===== src/rtl/fir_mac_reader_if.sv =====
// Bus bundle for fir_mac_reader: delay-line/ROM read port, sample start strobe, output stream and status.
interface fir_mac_reader_if #(
  parameter int ADDR = 8
);
  logic            start_in;
  logic [11:0]     x_in;
  logic [15:0]     coef_in;
  logic [ADDR-1:0] addr_out;
  logic            rd_out;
  logic [15:0]     y_out;
  logic            y_valid_out;
  logic            busy_out;
  logic            overrun_out;

  modport master (
    input  start_in, x_in, coef_in,
    output addr_out, rd_out, y_out, y_valid_out, busy_out, overrun_out
  );

  modport slave (
    output start_in, x_in, coef_in,
    input  addr_out, rd_out, y_out, y_valid_out, busy_out, overrun_out
  );
endinterface


===== src/rtl/fir_mac_reader.sv =====
// FIR delay-line read sequencer with MAC: sweeps N taps per start pulse, emits one saturated output.
// Build option FIR_READER_ROUND_EN: round-half-up before the output shift (default truncates).
module fir_mac_reader #(
  parameter int ADDR  = 8,
  parameter int N     = 256,
  parameter int SHIFT = 15
) (
  input  logic             clk_in,
  input  logic             rst_in,
  fir_mac_reader_if.master bus
);
  localparam int ACC_W = 28 + ADDR;
  localparam logic [ADDR-1:0] LAST_ADDR = ADDR'(N - 1);
  localparam logic signed [ACC_W:0] SAT_MAX = {{(ACC_W-15){1'b0}}, 16'h7FFF};
  localparam logic signed [ACC_W:0] SAT_MIN = {{(ACC_W-15){1'b1}}, 16'h8000};
`ifdef FIR_READER_ROUND_EN
  localparam logic [ACC_W:0] RND_OFS = ({{ACC_W{1'b0}}, 1'b1} << SHIFT) >> 1;
`else
  localparam logic [ACC_W:0] RND_OFS = {(ACC_W+1){1'b0}};
`endif

  typedef enum logic [1:0] {
    IDLE  = 2'd0,
    FETCH = 2'd1,
    DRAIN = 2'd2,
    OUT   = 2'd3
  } state_t;

  state_t                  state_r, state_s;
  logic [ADDR-1:0]         addr_r, addr_s;
  logic                    rd_r, rd_s;
  logic                    busy_r, busy_s;
  logic                    clr_acc_s, load_y_s;
  logic                    y_valid_r, overrun_r, tap_vld_r;
  logic [15:0]             y_r;
  logic signed [ACC_W-1:0] acc_r;
  logic signed [11:0]      xs_s;
  logic signed [27:0]      prod_s;
  logic signed [ACC_W-1:0] prod_ext_s;
  logic signed [ACC_W:0]   biased_s, shifted_s;

  function automatic logic [15:0] sat16(input logic signed [ACC_W:0] v);
    logic [15:0] r;
    if (v > SAT_MAX) begin
      r = 16'h7FFF;
    end else if (v < SAT_MIN) begin
      r = 16'h8000;
    end else begin
      r = v[15:0];
    end
    return r;
  endfunction

  // Offset-binary sample to signed, then full-precision tap product
  assign xs_s       = {~bus.x_in[11], bus.x_in[10:0]};
  assign prod_s     = xs_s * $signed(bus.coef_in);
  assign prod_ext_s = {{ADDR{prod_s[27]}}, prod_s};
  assign biased_s   = {acc_r[ACC_W-1], acc_r} + $signed(RND_OFS);
  assign shifted_s  = biased_s >>> SHIFT;

  // Sweep sequencing: next state and control strobes
  always_comb begin
    state_s   = state_r;
    addr_s    = addr_r;
    rd_s      = rd_r;
    busy_s    = busy_r;
    clr_acc_s = 1'b0;
    load_y_s  = 1'b0;
    case (state_r)
      IDLE: begin
        if (bus.start_in) begin
          state_s   = FETCH;
          addr_s    = {ADDR{1'b0}};
          rd_s      = 1'b1;
          busy_s    = 1'b1;
          clr_acc_s = 1'b1;
        end else begin
          state_s = IDLE;
        end
      end
      FETCH: begin
        if (addr_r == LAST_ADDR) begin
          rd_s    = 1'b0;
          state_s = DRAIN;
        end else begin
          addr_s = addr_r + ADDR'(1);
        end
      end
      DRAIN: begin
        state_s = OUT;
      end
      OUT: begin
        load_y_s = 1'b1;
        busy_s   = 1'b0;
        state_s  = IDLE;
      end
      default: begin
        state_s = IDLE;
        rd_s    = 1'b0;
        busy_s  = 1'b0;
      end
    endcase
  end

  // Control registers and sticky overrun flag
  always_ff @(posedge clk_in) begin
    if (rst_in) begin
      state_r   <= IDLE;
      addr_r    <= {ADDR{1'b0}};
      rd_r      <= 1'b0;
      busy_r    <= 1'b0;
      y_valid_r <= 1'b0;
      overrun_r <= 1'b0;
    end else begin
      state_r   <= state_s;
      addr_r    <= addr_s;
      rd_r      <= rd_s;
      busy_r    <= busy_s;
      y_valid_r <= load_y_s;
      overrun_r <= overrun_r | (bus.start_in & busy_r);
    end
  end

  // Accumulate one tap per cycle while read data is valid (one cycle behind rd)
  always_ff @(posedge clk_in) begin
    if (rst_in) begin
      tap_vld_r <= 1'b0;
      acc_r     <= {ACC_W{1'b0}};
      y_r       <= 16'h0000;
    end else begin
      tap_vld_r <= rd_r;
      if (clr_acc_s) begin
        acc_r <= {ACC_W{1'b0}};
      end else if (tap_vld_r) begin
        acc_r <= acc_r + prod_ext_s;
      end else begin
        acc_r <= acc_r;
      end
      if (load_y_s) begin
        y_r <= sat16(shifted_s);
      end else begin
        y_r <= y_r;
      end
    end
  end

  assign bus.addr_out    = addr_r;
  assign bus.rd_out      = rd_r;
  assign bus.y_out       = y_r;
  assign bus.y_valid_out = y_valid_r;
  assign bus.busy_out    = busy_r;
  assign bus.overrun_out = overrun_r;
endmodule


===== src/flat_wrapper.sv =====
// flat-port wrapper written by rule: the top's interface ports become plain ports
module fir_mac_reader_flat 
#(
  parameter int ADDR  = 8,
  parameter int N     = 256,
  parameter int SHIFT = 15
)
  (clk_in, rst_in, bus_start_in, bus_x_in, bus_coef_in, bus_addr_out, bus_rd_out, bus_y_out, bus_y_valid_out, bus_busy_out, bus_overrun_out);
  fir_mac_reader_if #(.ADDR(ADDR)) bus_i ();
  input  logic clk_in;
  input  logic rst_in;
  input wire logic [$bits(bus_i.start_in)-1:0] bus_start_in;
  input wire logic [$bits(bus_i.x_in)-1:0] bus_x_in;
  input wire logic [$bits(bus_i.coef_in)-1:0] bus_coef_in;
  output wire logic [$bits(bus_i.addr_out)-1:0] bus_addr_out;
  output wire logic [$bits(bus_i.rd_out)-1:0] bus_rd_out;
  output wire logic [$bits(bus_i.y_out)-1:0] bus_y_out;
  output wire logic [$bits(bus_i.y_valid_out)-1:0] bus_y_valid_out;
  output wire logic [$bits(bus_i.busy_out)-1:0] bus_busy_out;
  output wire logic [$bits(bus_i.overrun_out)-1:0] bus_overrun_out;
  assign bus_i.start_in = bus_start_in;
  assign bus_i.x_in = bus_x_in;
  assign bus_i.coef_in = bus_coef_in;
  assign bus_addr_out = bus_i.addr_out;
  assign bus_rd_out = bus_i.rd_out;
  assign bus_y_out = bus_i.y_out;
  assign bus_y_valid_out = bus_i.y_valid_out;
  assign bus_busy_out = bus_i.busy_out;
  assign bus_overrun_out = bus_i.overrun_out;
  fir_mac_reader #(.ADDR(ADDR), .N(N), .SHIFT(SHIFT)) u_core (.clk_in(clk_in), .rst_in(rst_in), .bus(bus_i));
endmodule

===== config.mk =====
export PLATFORM = ihp-sg13g2
export DESIGN_NAME = fir_mac_reader_flat
export DESIGN_NICKNAME = d
export VERILOG_FILES = /design/src/rtl/fir_mac_reader_if.sv /design/src/rtl/fir_mac_reader.sv /design/src/flat_wrapper.sv
export SDC_FILE = /design/constraint.sdc
export NUM_CORES = 1
export LEC_CHECK = 0
export BUFFER_PORTS_ARGS = -buffer_cell sg13g2_buf_2
export CORE_MARGIN = 25
export CORE_UTILIZATION = 50
export DETAILED_ROUTE_END_ITERATION = 8
export GPL_TIMING_DRIVEN = 0
export HOLD_SLACK_MARGIN = 0.12
export PLACE_DENSITY = 0.66
export SYNTH_ARGS = -nofsm -noshare
export SYNTH_HDL_FRONTEND = slang
export SYNTH_SLANG_ARGS = --single-unit

===== constraint.sdc =====
create_clock -name clk_in -period 9.98 [get_ports clk_in]
set_input_delay 0.499 -clock clk_in [delete_from_list [all_inputs] [get_ports clk_in]]
set_output_delay 0.499 -clock clk_in [all_outputs]
set_load 0.1 [all_outputs]

===== ihp-sg13g2_excerpts/config.mk =====
# Excerpt of ihp-sg13g2/config.mk
# A value set with ?= is a default, which the design's own settings replace.
export DONT_USE_CELLS += \
sg13g2_lgcp_1 \
sg13g2_sighold \
sg13g2_slgcp_1 \
sg13g2_dfrbp_2
export IO_PLACER_V ?= Metal2
export IO_PLACER_H ?= Metal3
export CORE_MARGIN ?= 17.5
export PLACE_DENSITY ?= 0.65
export MIN_ROUTING_LAYER    ?= Metal2
export MAX_ROUTING_LAYER    ?= Metal5

===== ihp-sg13g2_excerpts/tech.lef =====
# Excerpt of ihp-sg13g2/lef/sg13g2_tech.lef
LAYER Metal2
  TYPE ROUTING ;
  DIRECTION VERTICAL ;
  PITCH 0.48 ;
  WIDTH 0.20 ;
END Metal2
LAYER Metal3
  TYPE ROUTING ;
  DIRECTION HORIZONTAL ;
  PITCH 0.42 ;
  WIDTH 0.20 ;
END Metal3
LAYER Metal4
  TYPE ROUTING ;
  DIRECTION VERTICAL ;
  PITCH 0.48 ;
  WIDTH 0.20 ;
END Metal4
LAYER Metal5
  TYPE ROUTING ;
  DIRECTION HORIZONTAL ;
  PITCH 0.42 ;
  WIDTH 0.20 ;
END Metal5
# Excerpt of ihp-sg13g2/lef/sg13g2_stdcell.lef
SITE CoreSite
  CLASS CORE ;
  SIZE 0.48 BY 3.78 ;
END CoreSite

===== ihp-sg13g2_excerpts/setRC.tcl =====
# Excerpt of ihp-sg13g2/setRC.tcl
# Resistance in kohm and capacitance in pF, per um of wire. Final timing uses extracted values instead.
set_layer_rc -layer Metal2 -resistance 2.53519E-03 -capacitance 1.69121E-04
set_layer_rc -layer Metal3 -resistance 1.54329E-03 -capacitance 1.82832E-04
set_layer_rc -layer Metal4 -resistance 6.31424E-04 -capacitance 1.66454E-04
set_layer_rc -layer Metal5 -resistance 6.84051E-04 -capacitance 8.57431E-05
set_wire_rc -signal -resistance 2.07259E-03 -capacitance 1.73072E-04
set_wire_rc -clock -resistance 2.48603E-03 -capacitance 1.44812E-04

===== ihp-sg13g2_excerpts/cells.lib =====
/* Parts of the Liberty data used for synthesis and timing (excerpt, values as in the source). It
   holds, for a selection of cell families, the type with the most total area after synthesis (run
   1). Some cells of the worst setup path after layout (run 1) are included. Some of that path's
   arcs have their delay table, in full. Where several tables fit an arc's edges, the slowest sets
   its delay; tables that set no delay on this path are left out. Everything else is left out. */
/* ihp-sg13g2/lib/sg13g2_stdcell_typ_1p20V_25C.lib */
library (sg13g2_stdcell_typ_1p20V_25C) {
  delay_model : table_lookup;
  capacitive_load_unit (1,pf);
  leakage_power_unit : "1pW";
  time_unit : "1ns";
  voltage_unit : "1V";
  nom_temperature : 25;
  nom_voltage : 1.2;
  operating_conditions (sg13g2_stdcell_typ_1p20V_25C) {
    process : 1;
    temperature : 25;
    voltage : 1.2;
  }
  lu_table_template (TIMING_DELAY_7x7ds1) {
    variable_1 : input_net_transition;
    variable_2 : total_output_net_capacitance;
  }
  cell (sg13g2_a21oi_1) {
    area : 9.072;
    cell_leakage_power : 114.477;
    pin (Y) {
      direction : "output";
      function : "!((A1*A2)+B1)";
    }
    pin (A1) {
      direction : "input";
      capacitance : 0.00301392;
      rise_capacitance : 0.00298592;
      fall_capacitance : 0.00304192;
    }
    pin (A2) {
      direction : "input";
      capacitance : 0.00304949;
      rise_capacitance : 0.00309582;
      fall_capacitance : 0.00300316;
    }
    pin (B1) {
      direction : "input";
      capacitance : 0.00287829;
      rise_capacitance : 0.0029488;
      fall_capacitance : 0.00280779;
    }
  }
  cell (sg13g2_a21oi_2) {
    area : 14.5152;
    pin (Y) {
      direction : "output";
      function : "!((A1*A2)+B1)";
      timing () {
        related_pin : "A2";
        timing_sense : negative_unate;
        timing_type : combinational;
        cell_fall (TIMING_DELAY_7x7ds1) {
          index_1 ("0.0186, 0.0966, 0.174, 0.3294, 0.6408, 1.263, 2.5074");
          index_2 ("0.001, 0.0468, 0.078, 0.1296, 0.216, 0.36, 0.6");
          values ( \
            "0.0407251, 0.137925, 0.202065, 0.307787, 0.48467, 0.778815, 1.269", \
            "0.0687005, 0.175312, 0.239961, 0.345859, 0.522582, 0.817359, 1.30722", \
            "0.0866366, 0.20758, 0.274904, 0.381935, 0.558917, 0.853367, 1.34405", \
            "0.11129, 0.26087, 0.336004, 0.449969, 0.630277, 0.925324, 1.41572", \
            "0.144108, 0.344108, 0.436008, 0.566609, 0.763178, 1.06845, 1.56157", \
            "0.187736, 0.467709, 0.587161, 0.751876, 0.984449, 1.32542, 1.84446", \
            "0.247789, 0.635837, 0.80511, 1.02643, 1.32488, 1.7403, 2.3329" \
          );
        }
      }
    }
    pin (A1) {
      direction : "input";
      capacitance : 0.00581304;
      rise_capacitance : 0.00575811;
      fall_capacitance : 0.00586796;
    }
    pin (A2) {
      direction : "input";
      capacitance : 0.00608028;
      rise_capacitance : 0.00617136;
      fall_capacitance : 0.0059892;
    }
    pin (B1) {
      direction : "input";
      capacitance : 0.00564011;
      rise_capacitance : 0.00578165;
      fall_capacitance : 0.00549856;
    }
  }
  cell (sg13g2_buf_4) {
    area : 14.5152;
    pin (X) {
      direction : "output";
      function : "A";
      timing () {
        related_pin : "A";
        timing_sense : positive_unate;
        timing_type : combinational;
        cell_rise (TIMING_DELAY_7x7ds1) {
          index_1 ("0.0186, 0.0966, 0.174, 0.3294, 0.6408, 1.263, 2.5074");
          index_2 ("0.001, 0.0936, 0.156, 0.2592, 0.432, 0.72, 1.2");
          values ( \
            "0.0708627, 0.146472, 0.190494, 0.262318, 0.382614, 0.582578, 0.915767", \
            "0.112562, 0.189354, 0.233147, 0.305124, 0.425221, 0.625319, 0.958699", \
            "0.142069, 0.221334, 0.264958, 0.336668, 0.456993, 0.657009, 0.989728", \
            "0.186016, 0.270647, 0.313167, 0.384914, 0.504516, 0.704125, 1.03711", \
            "0.250398, 0.343617, 0.387176, 0.458528, 0.576566, 0.774763, 1.10751", \
            "0.343592, 0.452729, 0.497676, 0.567669, 0.685707, 0.882699, 1.21466", \
            "0.476174, 0.609273, 0.659483, 0.731131, 0.84833, 1.04444, 1.3752" \
          );
        }
      }
    }
    pin (A) {
      direction : "input";
      capacitance : 0.00370215;
      rise_capacitance : 0.0038592;
      fall_capacitance : 0.00354511;
    }
  }
  cell (sg13g2_dfrbpq_1) {
    area : 48.9888;
    cell_leakage_power : 510.516;
    pin (Q) {
      direction : "output";
      function : "IQ";
    }
    pin (CLK) {
      direction : "input";
      capacitance : 0.00276968;
      rise_capacitance : 0.00296935;
      fall_capacitance : 0.00253673;
    }
    pin (D) {
      direction : "input";
      capacitance : 0.00141962;
      rise_capacitance : 0.00140953;
      fall_capacitance : 0.00142972;
    }
    pin (RESET_B) {
      direction : "input";
      capacitance : 0.00508666;
      rise_capacitance : 0.00509659;
      fall_capacitance : 0.00507838;
    }
    ff (IQ,IQN) {
      clear : "RESET_B'";
      clocked_on : "CLK";
      next_state : "D";
    }
  }
  cell (sg13g2_nand2_1) {
    area : 7.2576;
    cell_leakage_power : 81.2456;
    pin (Y) {
      direction : "output";
      function : "!(A*B)";
    }
    pin (A) {
      direction : "input";
      capacitance : 0.00288593;
      rise_capacitance : 0.00292764;
      fall_capacitance : 0.00284422;
    }
    pin (B) {
      direction : "input";
      capacitance : 0.00297812;
      rise_capacitance : 0.00309603;
      fall_capacitance : 0.0028602;
    }
  }
  cell (sg13g2_o21ai_1) {
    area : 9.072;
    cell_leakage_power : 126.64;
    pin (Y) {
      direction : "output";
      function : "!((A1+A2)*B1)";
    }
    pin (A1) {
      direction : "input";
      capacitance : 0.00337155;
      rise_capacitance : 0.00346418;
      fall_capacitance : 0.00327892;
    }
    pin (A2) {
      direction : "input";
      capacitance : 0.0033406;
      rise_capacitance : 0.00352754;
      fall_capacitance : 0.00315366;
    }
    pin (B1) {
      direction : "input";
      capacitance : 0.00320963;
      rise_capacitance : 0.00329962;
      fall_capacitance : 0.00311964;
    }
  }
  cell (sg13g2_xnor2_1) {
    area : 14.5152;
    cell_leakage_power : 194.767;
    pin (Y) {
      direction : "output";
      function : "!(A^B)";
    }
    pin (A) {
      direction : "input";
      capacitance : 0.00562179;
      rise_capacitance : 0.00565498;
      fall_capacitance : 0.0055886;
    }
    pin (B) {
      direction : "input";
      capacitance : 0.00508831;
      rise_capacitance : 0.00510961;
      fall_capacitance : 0.00506701;
    }
  }
  cell (sg13g2_xor2_1) {
    area : 14.5152;
    pin (X) {
      direction : "output";
      function : "(A^B)";
      timing () {
        related_pin : "B";
        timing_sense : positive_unate;
        timing_type : combinational;
        when : "!A";
        cell_rise (TIMING_DELAY_7x7ds1) {
          index_1 ("0.0186, 0.0966, 0.174, 0.3294, 0.6408, 1.263, 2.5074");
          index_2 ("0.001, 0.0234, 0.039, 0.0648, 0.108, 0.18, 0.3");
          values ( \
            "0.0748588, 0.203347, 0.292217, 0.440351, 0.688996, 1.10486, 1.79748", \
            "0.106176, 0.236836, 0.326459, 0.474968, 0.723575, 1.1395, 1.83238", \
            "0.127468, 0.258204, 0.347816, 0.496313, 0.745252, 1.16054, 1.85355", \
            "0.158904, 0.289961, 0.379787, 0.528071, 0.776976, 1.1926, 1.8856", \
            "0.203132, 0.33678, 0.426962, 0.574869, 0.823816, 1.23898, 1.93141", \
            "0.26273, 0.40308, 0.493507, 0.641577, 0.890709, 1.30495, 1.99694", \
            "0.338786, 0.497061, 0.586137, 0.734581, 0.983348, 1.39776, 2.08997" \
          );
        }
      }
    }
    pin (A) {
      direction : "input";
      capacitance : 0.00574527;
      rise_capacitance : 0.00581365;
      fall_capacitance : 0.00567688;
    }
    pin (B) {
      direction : "input";
      capacitance : 0.00513561;
      rise_capacitance : 0.00521677;
      fall_capacitance : 0.00505445;
    }
  }
}

* Cells and area after synthesis (run 1), for the excerpt's cell types
Cells by type:
- xnor2_1 | count 328, area 4761.0 um^2
- dfrbpq_1 | count 67, area 3282.2 um^2
- nand2_1 | count 352, area 2554.7 um^2
- o21ai_1 | count 268, area 2431.3 um^2
- xor2_1 | count 137, area 1988.6 um^2
- a21oi_1 | count 205, area 1859.8 um^2
- buf_4 | count 30, area 435.5 um^2
- a21oi_2 | count 9, area 130.6 um^2
- other types (33) | count 1146, area 11901.7 um^2
- total | count 2542, area 29345.3 um^2

* Slew, load and delay along the final worst setup path (run 1)
Loads are pin plus wire capacitance. Wire resistance can move a delay away from a plain table lookup.
Launch: path type input-to-reg, arrival at the input port 0.4990 ns
Arc by arc:
- buf_2 | timing arc A->X, edge in and out rise->rise, input wire delay 0.0000 ns, slew at the input 0.0001 ns, fanout 2, output load 0.0216 pF, arc delay 0.0784 ns, arrival at the output 0.5774 ns
- buf_8 | timing arc A->X, edge in and out rise->rise, input wire delay 0.0004 ns, slew at the input 0.0531 ns, fanout 3, output load 0.0209 pF, arc delay 0.0804 ns, arrival at the output 0.6582 ns
- buf_1 | timing arc A->X, edge in and out rise->rise, input wire delay 0.0002 ns, slew at the input 0.0251 ns, fanout 8, output load 0.0688 pF, arc delay 0.2440 ns, arrival at the output 0.9025 ns
- buf_8 | timing arc A->X, edge in and out rise->rise, input wire delay 0.0017 ns, slew at the input 0.2836 ns, fanout 3, output load 0.0124 pF, arc delay 0.1482 ns, arrival at the output 1.0524 ns
- buf_1 | timing arc A->X, edge in and out rise->rise, input wire delay 0.0001 ns, slew at the input 0.0327 ns, fanout 8, output load 0.0516 pF, arc delay 0.1997 ns, arrival at the output 1.2522 ns
- buf_4 | timing arc A->X, edge in and out rise->rise, input wire delay 0.0004 ns, slew at the input 0.2148 ns, fanout 3, output load 0.0248 pF, arc delay 0.1743 ns, arrival at the output 1.4269 ns
- buf_1 | timing arc A->X, edge in and out rise->rise, input wire delay 0.0001 ns, slew at the input 0.0486 ns, fanout 8, output load 0.0491 pF, arc delay 0.1994 ns, arrival at the output 1.6264 ns
- a21oi_1 | timing arc A2->Y, edge in and out rise->fall, input wire delay 0.0009 ns, slew at the input 0.2046 ns, fanout 1, output load 0.0036 pF, arc delay 0.1111 ns, arrival at the output 1.7384 ns
- nor4_1 | timing arc B->Y, edge in and out fall->rise, input wire delay 0.0000 ns, slew at the input 0.0630 ns, fanout 2, output load 0.0239 pF, arc delay 0.3983 ns, arrival at the output 2.1367 ns
- nor2b_1 | timing arc B_N->Y, edge in and out rise->rise, input wire delay 0.0009 ns, slew at the input 0.4413 ns, fanout 2, output load 0.0069 pF, arc delay 0.2081 ns, arrival at the output 2.3456 ns
- nand2b_1 | timing arc A_N->Y, edge in and out rise->rise, input wire delay 0.0000 ns, slew at the input 0.0813 ns, fanout 1, output load 0.0065 pF, arc delay 0.0949 ns, arrival at the output 2.4406 ns
- xor2_1 | timing arc B->X, edge in and out rise->rise, input wire delay 0.0001 ns, slew at the input 0.0471 ns, fanout 3, output load 0.0136 pF, arc delay 0.1587 ns, arrival at the output 2.5994 ns
- (+8 left out)
- nor3_1 | timing arc B->Y, edge in and out fall->rise, input wire delay 0.0000 ns, slew at the input 0.1100 ns, fanout 2, output load 0.0153 pF, arc delay 0.2298 ns, arrival at the output 4.1700 ns
- nand2b_2 | timing arc B->Y, edge in and out rise->fall, input wire delay 0.0003 ns, slew at the input 0.2265 ns, fanout 1, output load 0.0064 pF, arc delay 0.0845 ns, arrival at the output 4.2547 ns
- nor4_2 | timing arc D->Y, edge in and out fall->rise, input wire delay 0.0000 ns, slew at the input 0.0630 ns, fanout 2, output load 0.0229 pF, arc delay 0.2092 ns, arrival at the output 4.4639 ns
- o21ai_1 | timing arc A1->Y, edge in and out rise->fall, input wire delay 0.0007 ns, slew at the input 0.2481 ns, fanout 3, output load 0.0185 pF, arc delay 0.2007 ns, arrival at the output 4.6654 ns
- nand3_1 | timing arc A->Y, edge in and out fall->rise, input wire delay 0.0004 ns, slew at the input 0.1496 ns, fanout 1, output load 0.0089 pF, arc delay 0.0919 ns, arrival at the output 4.7576 ns
- a22oi_1 | timing arc A1->Y, edge in and out rise->fall, input wire delay 0.0001 ns, slew at the input 0.0711 ns, fanout 2, output load 0.0189 pF, arc delay 0.1472 ns, arrival at the output 4.9050 ns
- o21ai_1 | timing arc A1->Y, edge in and out fall->rise, input wire delay 0.0005 ns, slew at the input 0.1657 ns, fanout 1, output load 0.0053 pF, arc delay 0.1443 ns, arrival at the output 5.0497 ns
- buf_4 | timing arc A->X, edge in and out rise->rise, input wire delay 0.0001 ns, slew at the input 0.0987 ns, fanout 4, output load 0.0268 pF, arc delay 0.1346 ns, arrival at the output 5.1844 ns
- o21ai_1 | timing arc A2->Y, edge in and out rise->fall, input wire delay 0.0007 ns, slew at the input 0.0448 ns, fanout 1, output load 0.0059 pF, arc delay 0.0687 ns, arrival at the output 5.2537 ns
- a221oi_1 | timing arc B1->Y, edge in and out fall->rise, input wire delay 0.0001 ns, slew at the input 0.0586 ns, fanout 1, output load 0.0074 pF, arc delay 0.1664 ns, arrival at the output 5.4202 ns
- xor2_1 | timing arc B->X, edge in and out rise->rise, input wire delay 0.0001 ns, slew at the input 0.1579 ns, fanout 1, output load 0.0076 pF, arc delay 0.1614 ns, arrival at the output 5.5818 ns
- a21oi_2 | timing arc A2->Y, edge in and out rise->fall, input wire delay 0.0000 ns, slew at the input 0.0932 ns, fanout 1, output load 0.0030 pF, arc delay 0.0722 ns, arrival at the output 5.6540 ns
At the end point: arrival time 5.6541 ns, required time 10.1450 ns, slack 4.4909 ns

==> flow_metrics.tcl, run 1 <==
set metrics [dict create \
    vias_per_cell 6.37 \
    grt_pass1_vias 17000 \
    slew_headroom_pct 77.8 \
    violations "max-fanout violations" \
    hold_viol 0 \
    grt_max_degree 17 \
    clock_latency_ns 0.33 \
    yosys.area.top_type "xnor2_1" \
    hpwl_um 61800 \
    cts.htree.levels 4 \
    rows 63 \
    cts_sinks 67 \
    clock_path_buffers 2 \
    grt_antenna_before_repair 0 \
    fin_crit_sh_pct 55.0 \
    port_buffers 32 \
    die_area_mm2 0.0854 \
    post-place-ws_ns 4.22 \
    yosysTopAreaCellShare_pct 16.2 \
    synth_cell_types 41 \
    setup_ws_ns 4.49 \
    cts_tree "done" \
    fp.dieH_um 292 \
    ctsResizeCount 0 \
    grt.total_usage_pct 11.2 \
    cp-end-kind "register" \
    slowest_stage "nor4_1" \
    ys_top_cells_by_area "xnor2_1 (16%), dfrbpq_1 (11%), nand2_1 (8.7%)" \
    postCtsHoldBufs 0 \
    synth_warnings 1 \
    drive_above_1_share_pct 7.66 \
    rsz0062_at_grt "false" \
    nWellTaps 0 \
    ant_nets 0 \
    grt_overflow 0 \
    cpMostUsedCell "xor2_1" \
    synth_xor_area_share_pct 23.0 \
    synth_comb_area_leader "simple AND/OR/NAND/NOR gates" \
    finClkSkew_ns 0.0427 \
    fillerInstances 3524 \
    avgSynthCellArea_um2 11.5 \
    p_leak_uw 1.74 \
    synth_ff_type "dfrbpq_1" \
    crit_type "input pin to register" \
    core_area_mm2 0.0575 \
    muxShareOfSynthArea_pct 1.24 \
    cts_made_buffers 17 \
    cts_setup_buffers 0 \
    n_antenna_cell 0 \
    ios 59 \
    totalWireLength_um 74100 \
    place_congestion 0.494 \
    ys_ff_latch 67 \
    peakVddDrop_mv 4.02 \
    cts-root-buf "buf_8" \
    wl_metal2_um 36200 \
    crit_fanout 8 \
    post-route-util_pct 55.5 \
    timing.setup.tns_ns 0 \
    start_kind "input pin" \
    netlist_instances 2542 \
    worstMarginPinSlew_ns 0.557 \
    status "complete, but fails checks" \
    dr_wl_metal3_um 32800 \
    clk_pin_slew_ns 0.03 \
    wl_metal4_um 4920 \
    critical_path.top_delay_family "buffers and inverters" \
    drv_fanout 1 \
    vias 17900 \
    slew_viol_final 0 \
    p_total_uw 3870 \
    nets 2826 \
    drc_errors 0 \
    powerDensity_mw_per_mm2 121 \
    max_stage_delay_ns 0.40 \
    netlist_area_mm2 0.0293 \
    yosys.area_share.simple_pct 29.8 \
    drtPass1Iterations 5 \
    hold_class "register to register" \
    setup_viol 0 \
    drv_cap 0 \
    multi_input_area_mm2 0.0222 \
    routed.top_layer "Metal5" \
    wl_per_cell_um 26.4 \
    fp.dieW_um 292 \
    max_freq_mhz 182 \
    cp.required_ns 10.14 \
    cp_num_buf_inv 10 \
    areaGrowthSynthToFinish_pct 8.78 \
    yosysSeqAreaShare_pct 11.2 \
    crit_arrival_ns 5.65 \
    drtIter0Drc 1252 \
    fin_crit_ns 5.49 \
    grt_pass1_wl_um 113000 \
    synth-compound-area-share_pct 21.6 \
    regArea_mm2 0.00328 \
    initial_core_util_pct 51.0 \
]
==> worst min-delay path, cell delays in order, from the launching register on <==
cell      delay [ns]
dfrbpq_1        0.18
nand2_1         0.04
o21ai_1         0.04
==> cell families after synthesis <==
logic type | Yosys count
simple gates | 1030
xor+xnor | 465
other cells | 1
compound gates | 639
mux | 20
flops | 67
buf+inv | 320
==> final timing paths <==
check / from / end / slack, ns / depth (start not counted)
worst max-delay path: bus_x_in[2] / u_core.acc_r[34]$_SDFFE_PP0P_ / 4.49 / 32
worst min-delay path: u_core.bus.y_out[9]$_SDFFE_PP0P_ / u_core.bus.y_out[9]$_SDFFE_PP0P_ / 0.28 / 2
worst min register to register: u_core.bus.y_out[9]$_SDFFE_PP0P_ / u_core.bus.y_out[9]$_SDFFE_PP0P_ / 0.28 / 2
worst max register to register: u_core.acc_r[17]$_SDFFE_PP0P_ / u_core.acc_r[34]$_SDFFE_PP0P_ / 5.46 / 26
==> state kept, by name, indices dropped and copies added (netlist names), 2 cells and up <==
signal               cells
u_core.acc_r            36
u_core.bus.y_out        16
u_core.state_r           2
u_core.bus.addr_out      8
==> through the flow <==
step,hold slack (ns),cells,instance area (um^2)
floorplan,0.297,2608,29800
global placement,0.273,2640,30100
detailed placement,0.278,2776,31100
CTS,0.286,2806,31900
global route,0.249,2806,31900
finish,0.285,2806,31900
==> Yosys cell counts (3+ instances only) <==
library cell,n
nor2_1,239
and2_1,49
nor3_2,3
nand2b_1,51
and3_1,23
buf_16,12
nand4_1,56
a21oi_2,9
buf_2,37
nor2_2,3
nand3b_1,11
nand2_1,352
buf_4,30
or3_1,14
xnor2_1,328
buf_1,147
nor2b_1,51
nor4_1,13
dfrbpq_1,67
a22oi_1,69
and4_1,6
buf_8,53
a221oi_1,26
mux2_1,20
o21ai_1,268
or2_1,42
xor2_1,137
nor3_1,39
a21oi_1,205
inv_1,39
nand3_1,56
a21o_1,61
nand2_2,9
nor4_2,4
or4_1,6
==> final cells by class <==
class,instances,area share (%)
multi-input combinational,2154,69.5
tie,67,1.52
timing repair buffer,168,4.00
buffer,279,11.4
clock buffer,17,2.35
inverter,41,0.710
clock inverter,13,0.222
sequential,67,10.3
==> layout by cell type (no fill, tap or decap), types with 51 or more instances in the layout <==
master and n:
nand2_1 352, xnor2_1 328, buf_1 283, o21ai_1 268, nor2_1 239, a21oi_1 205
xor2_1 137, buf_2 69, a22oi_1 69, dfrbpq_1 67, tiehi 67, a21o_1 61
nand3_1 56, nand4_1 56, buf_8 54, inv_1 52, nand2b_1 51, nor2b_1 51
==> per-layer routing <==
metal,up-vias,track usage [%]
Metal2,8205,27.2
Metal5,-,0
Metal3,668,18.0
Metal4,16,0.640
Metal1,8979,-
==> power breakdown <==
group | total (uW) | internal (uW) | switching, uW
Clock | 364 | 245 | 118
Combinational | 3080 | 1290 | 1790
Sequential | 425 | 414 | 10.2
Total | 3870 | 1950 | 1920
No activity file was read; power rests on OpenSTA's default activity.
==> run 2, diff against run 1 <==
clock period = 5.5 ns   (was 9.98 ns; I/O delays follow)
==> run 2 against run 1 <==
Against the previous run:
- the run still ends with max-fanout violations unresolved
- worst hold slack about the same
- sequential power grew 81%
- combinational power increased by 83%
- wire length about the same
- sequential share of layout area is essentially flat
- final area rose by 0.23%
- clock-buffer cell count did not move
- largest cell class unchanged
==> flow_metrics.tcl, run 2 (synthesized netlist as in run 1, its figures left out) <==
set metrics [dict create \
    grt_pass1_vias 17000 \
    cts.htree.levels 4 \
    critical_path.top_delay_family "buffers and inverters" \
    start_kind "input pin" \
    mostFrequentLayoutCell "nand2_1" \
    status "complete, but fails checks" \
    max_stage_delay_ns 0.33 \
    crit_arrival_ns 5.33 \
    slew_headroom_pct 81.0 \
    core_area_mm2 0.0575 \
    fin_crit_ns 5.16 \
    max_freq_mhz 194 \
    largest_reg_flops 36 \
    cp.required_ns 5.66 \
    fp.dieH_um 292 \
    cp-end-kind "register" \
    peakVddDrop_mv 6.88 \
    regMostFlops "u_core.acc_r" \
    wl_per_cell_um 26.3 \
    clock_latency_ns 0.32 \
    nets 2831 \
    wl_metal2_um 36200 \
    ant_nets 0 \
    dr_wl_metal3_um 32900 \
    drtPass1Iterations 5 \
    hold_viol 0 \
    ios 59 \
    cts_made_buffers 17 \
    hold_class "register to register" \
    drtIter0Drc 1282 \
    worstMarginPinSlew_ns 0.478 \
    drive_above_1_share_pct 7.72 \
    nWellTaps 0 \
    n_antenna_cell 0 \
    fp.dieW_um 292 \
    drv_fanout 1 \
    totalWireLength_um 74000 \
    finClkSkew_ns 0.0394 \
    powerDensity_mw_per_mm2 221 \
    grt_overflow 0 \
    fin_crit_sh_pct 93.9 \
    mostFrequentLayoutCells "nand2_1 (352), xnor2_1 (328), buf_1 (285), o21ai_1 (268), nor2_1 (239)" \
    grt_max_degree 17 \
    violations "max-fanout violations" \
    p_leak_uw 1.74 \
    die_area_mm2 0.0854 \
    drv_cap 0 \
    rsz0062_at_grt "false" \
    vias 17800 \
    clock_path_buffers 2 \
    cts-root-buf "buf_8" \
    drc_errors 0 \
    setup_viol 0 \
    crit_type "input pin to register" \
    clk_pin_slew_ns 0.03 \
    crit_fanout 8 \
    grt_antenna_before_repair 0 \
    hpwl_um 61800 \
    slowest_stage "nand4_1" \
    areaGrowthSynthToFinish_pct 9.03 \
    grt_pass1_wl_um 113000 \
    slew_viol_final 0 \
    place_congestion 0.494 \
    instances_no_fill 2811 \
    port_buffers 32 \
    vias_per_cell 6.34 \
    rows 63 \
    initial_core_util_pct 51.0 \
    cts_sinks 67 \
    wl_metal4_um 4940 \
    grt.total_usage_pct 11.2 \
    timing.setup.tns_ns 0 \
    cp_num_buf_inv 11 \
    cts_tree "done" \
    placedCellCount 2776 \
]
==> run 2: final timing paths <==
path                                          from                               end  slack (ns)  cells after the start
setup / recovery                       bus_x_in[2]     u_core.acc_r[34]$_SDFFE_PP0P_        0.34                     33
hold / removal    u_core.bus.y_out[9]$_SDFFE_PP0P_  u_core.bus.y_out[9]$_SDFFE_PP0P_        0.28                      2
setup reg to reg     u_core.acc_r[17]$_SDFFE_PP0P_     u_core.acc_r[34]$_SDFFE_PP0P_        1.17                     26
hold reg to reg   u_core.bus.y_out[9]$_SDFFE_PP0P_  u_core.bus.y_out[9]$_SDFFE_PP0P_        0.28                      2
==> run 2: cell type report <==
cell class,count,area [um^2]
timing repair buffer,173,1340
multi-input combinational,2154,22200
sequential,67,3280
clock buffer,17,749
fill,3520,25500
inverter,41,227
tie,67,486
clock inverter,13,70.8
buffer,279,3630
==> run 2: what timing repair did <==
action | CTS | global route
hold endpoints to repair | 1 | 1
endpoints found under the setup margin | 0 | 4
resized for setup | 0 | 1
hold buffers | 1 | 1
setup buffers | 0 | 3
==> run 2: per-layer routing <==
metal,GRT usage [%],vias to the layer above,part of all wire (%)
Metal2,27.2,8155,49
Metal1,-,8981,-
Metal4,0.640,6,6.7
Metal3,18.0,666,44
Metal5,0,-,0.038
==> run 2: per-stage QoR <==
step	hold slack [ns]	utilization [%]	setup slack, ns	area, um^2	power, uW
after floorplan	0.297	-	1.95	29800	5160
after global placement	0.273	52.4	0.756	30100	6120
after detailed placement	0.278	54.1	-0.0376	31100	6290
after CTS	0.164	55.6	0.288	31900	7000
after global routing	0.299	55.7	0.00905	32000	7650
final	0.285	55.7	0.336	32000	7060
==> run 2: report_power, final <==
part,switching (uW),internal [uW]
Combinational,3260,2370
Sequential,18.8,752
Clock,213,444
Total,3500,3570
==> run 2: worst min-delay path: cells and delay by family, from the launching register on <==
family           cells  cell delay (ns)
flip-flops           1             0.18
AND/OR/NAND/NOR      1             0.04
AO/OA/AOI/OAI        1             0.04
==> run 3, diff against run 2 <==
BUFFER_PORTS_ARGS = -buffer_cell sg13g2_buf_1   (was -buffer_cell sg13g2_buf_2)
==> run 3 against run 2 <==
Against the previous run:
- the flow still finishes with violations (max-fanout violations)
- maximum frequency rose by 1.6%
- register-to-register slack lost 0.02 ns
- worst setup slack improved by 0.080 ns
- non-clock buffer count unchanged
- core utilization shrank 0.085 points
- first-iteration DRC count increased by 3.5%
- clock-buffer cell count did not move
- clock skew increased by 0.0041 ns
- die area is the same
- sequential cell count unchanged
- critical endpoint unchanged
==> flow_metrics.tcl, run 3 (synthesized netlist as in run 1, its figures left out) <==
set metrics [dict create \
    status "complete, but fails checks" \
    r2r-start "u_core.acc_r[17]$_SDFFE_PP0P_" \
    slowest_stage "nor4_2" \
    powerDensity_mw_per_mm2 221 \
    grt_pass1_vias 16900 \
    p_int_uw 3560 \
    areaGrowthSynthToFinish_pct 8.86 \
    dpl-instance-area_mm2 0.0310 \
    ant_nets 0 \
    drc_errors 0 \
    cp-end-kind "register" \
    cp.required_ns 5.66 \
    cp_num_buf_inv 11 \
    fp.dieW_um 292 \
    clock_path_buffers 2 \
    die_area_mm2 0.0854 \
    ios 59 \
    seqPwrFrac_pct 10.9 \
    regMostFlops "u_core.acc_r" \
    clock_latency_ns 0.33 \
    crit_fanout 8 \
    crit_type "input pin to register" \
    post-place-ws_ns -0.0884 \
    mostFrequentLayoutCell "nand2_1" \
    hold_class "register to register" \
    fin_crit_sh_pct 92.4 \
    grtUsagemetal2_pct 26.7 \
    fp.dieH_um 292 \
    drtIter0Drc 1327 \
    core_area_mm2 0.0575 \
    wl_per_cell_um 26.0 \
    top_usage_layer "Metal2" \
    crit_arrival_ns 5.24 \
    drv_cap 0 \
    pwr-share-comb_pct 79.8 \
    max_freq_mhz 197 \
    p_switching_uw 3500 \
    critical_path.top_delay_family "buffers and inverters" \
    port_buffers 32 \
    nWellTaps 0 \
    setup_viol 0 \
    cts_tree "done" \
    peakVddDrop_mv 19.7 \
    mostFrequentLayoutCells "nand2_1 (352), xnor2_1 (328), buf_1 (315), o21ai_1 (268), nor2_1 (239)" \
    grt_max_degree 17 \
    multi_input_area_mm2 0.0222 \
    vias 17900 \
    netSwitchingFraction_pct 49.6 \
    fin_crit_ns 5.08 \
    regArea_mm2 0.00328 \
    slew_headroom_pct 82.2 \
    stdcell_area_mm2 0.0319 \
    hold_viol 0 \
    power_frac_clock_pct 9.3 \
    initial_core_util_pct 51.0 \
    setup_ws_ns 0.415 \
    crit_start "bus_x_in[2]" \
    drive_above_1_share_pct 6.65 \
    cts-root-buf "buf_8" \
    largest_reg_flops 36 \
    totalWireLength_um 73200 \
    finClkSkew_ns 0.0434 \
    min_from "u_core.bus.y_out[10]$_SDFFE_PP0P_" \
    start_kind "input pin" \
    max_stage_delay_ns 0.28 \
    n_antenna_cell 0 \
    clk_pin_slew_ns 0.03 \
    place_congestion 0.490 \
    gr-usage-metal3_pct 17.7 \
    cpMostUsedCell "buf_1" \
    rows 63 \
    violations "max-fanout violations" \
    grt_antenna_before_repair 0 \
    grtUsagemetal4_pct 0.832 \
    grt_pass1_wl_um 112000 \
    p_leak_uw 1.75 \
    post-route-util_pct 55.6 \
    nets 2831 \
    worstMarginPinSlew_ns 0.447 \
    vias_per_cell 6.36 \
    cts.htree.levels 4 \
    drv_fanout 1 \
    timing.hold.ws_ns 0.278 \
    cts_sinks 67 \
    fillerInstances 3489 \
    cts_made_buffers 17 \
    grt.total_usage_pct 11.1 \
    timing.setup.tns_ns 0 \
    hpwl_um 61200 \
    drtPass1Iterations 5 \
    grt_overflow 0 \
    slew_viol_final 0 \
]
[run 3: cell types whose count changed in the layout (fill, tap and decap cells not counted)]
cell   change
buf_1     +30
buf_2     -31
buf_4      +1
[run 3: power groups by stage]
stage	Combinational, uW	Sequential (uW)	Clock [uW]
after floorplan	4360	798	0
after global placement	5340	776	0
after detailed placement	5520	779	0
after CTS	5560	772	672
after global routing	6190	774	698
final	5640	772	656
[run 3: metrics by stage]
stage	power, uW	std cells
6_report	7060	2811
5_1_grt	7660	2811
4_1_cts	7010	2808
3_5_place_dp	6300	2776
3_3_place_gp	6120	2640
2_1_floorplan	5160	2608
[run 3: layout make-up]
cell class              instances  area share [%]
multi-input cells            2154            69.5
flip-flops and latches         67            10.3
inverters                      41           0.710
clock inverters                13           0.221
tie cells                      67            1.52
clock buffers                  17            2.35
plain buffers                 279            11.4
repair buffers                173            4.04
[run 3: layer usage]
metal	up-vias	wire, um
Metal4	15	4870
Metal5	-	120
Metal2	8193	36200
Metal1	9006	-
Metal3	652	32000
[run 3: worst paths after layout]
check                                            to  cells past startpoint  slack [ns]
setup / recovery      u_core.acc_r[34]$_SDFFE_PP0P_                     33        0.42
hold / removal    u_core.bus.y_out[10]$_SDFFE_PP0P_                      2        0.28
setup reg to reg      u_core.acc_r[34]$_SDFFE_PP0P_                     26        1.15
hold reg to reg   u_core.bus.y_out[10]$_SDFFE_PP0P_                      2        0.28
[run 3: worst min-delay path: cells and delay by family, from the launching register on]
family / cells / cell delay [ns]
flip-flops: 1 / 0.17
AO/OA/AOI/OAI: 1 / 0.04
AND/OR/NAND/NOR: 1 / 0.03
[run 3: timing repair]
action                                 4_1_cts  5_1_grt
gates resized for setup                      0        2
hold buffers                                 2        0
setup buffers                                0        3
setup endpoints to repair                    0        4
endpoints found under the hold margin        2        0
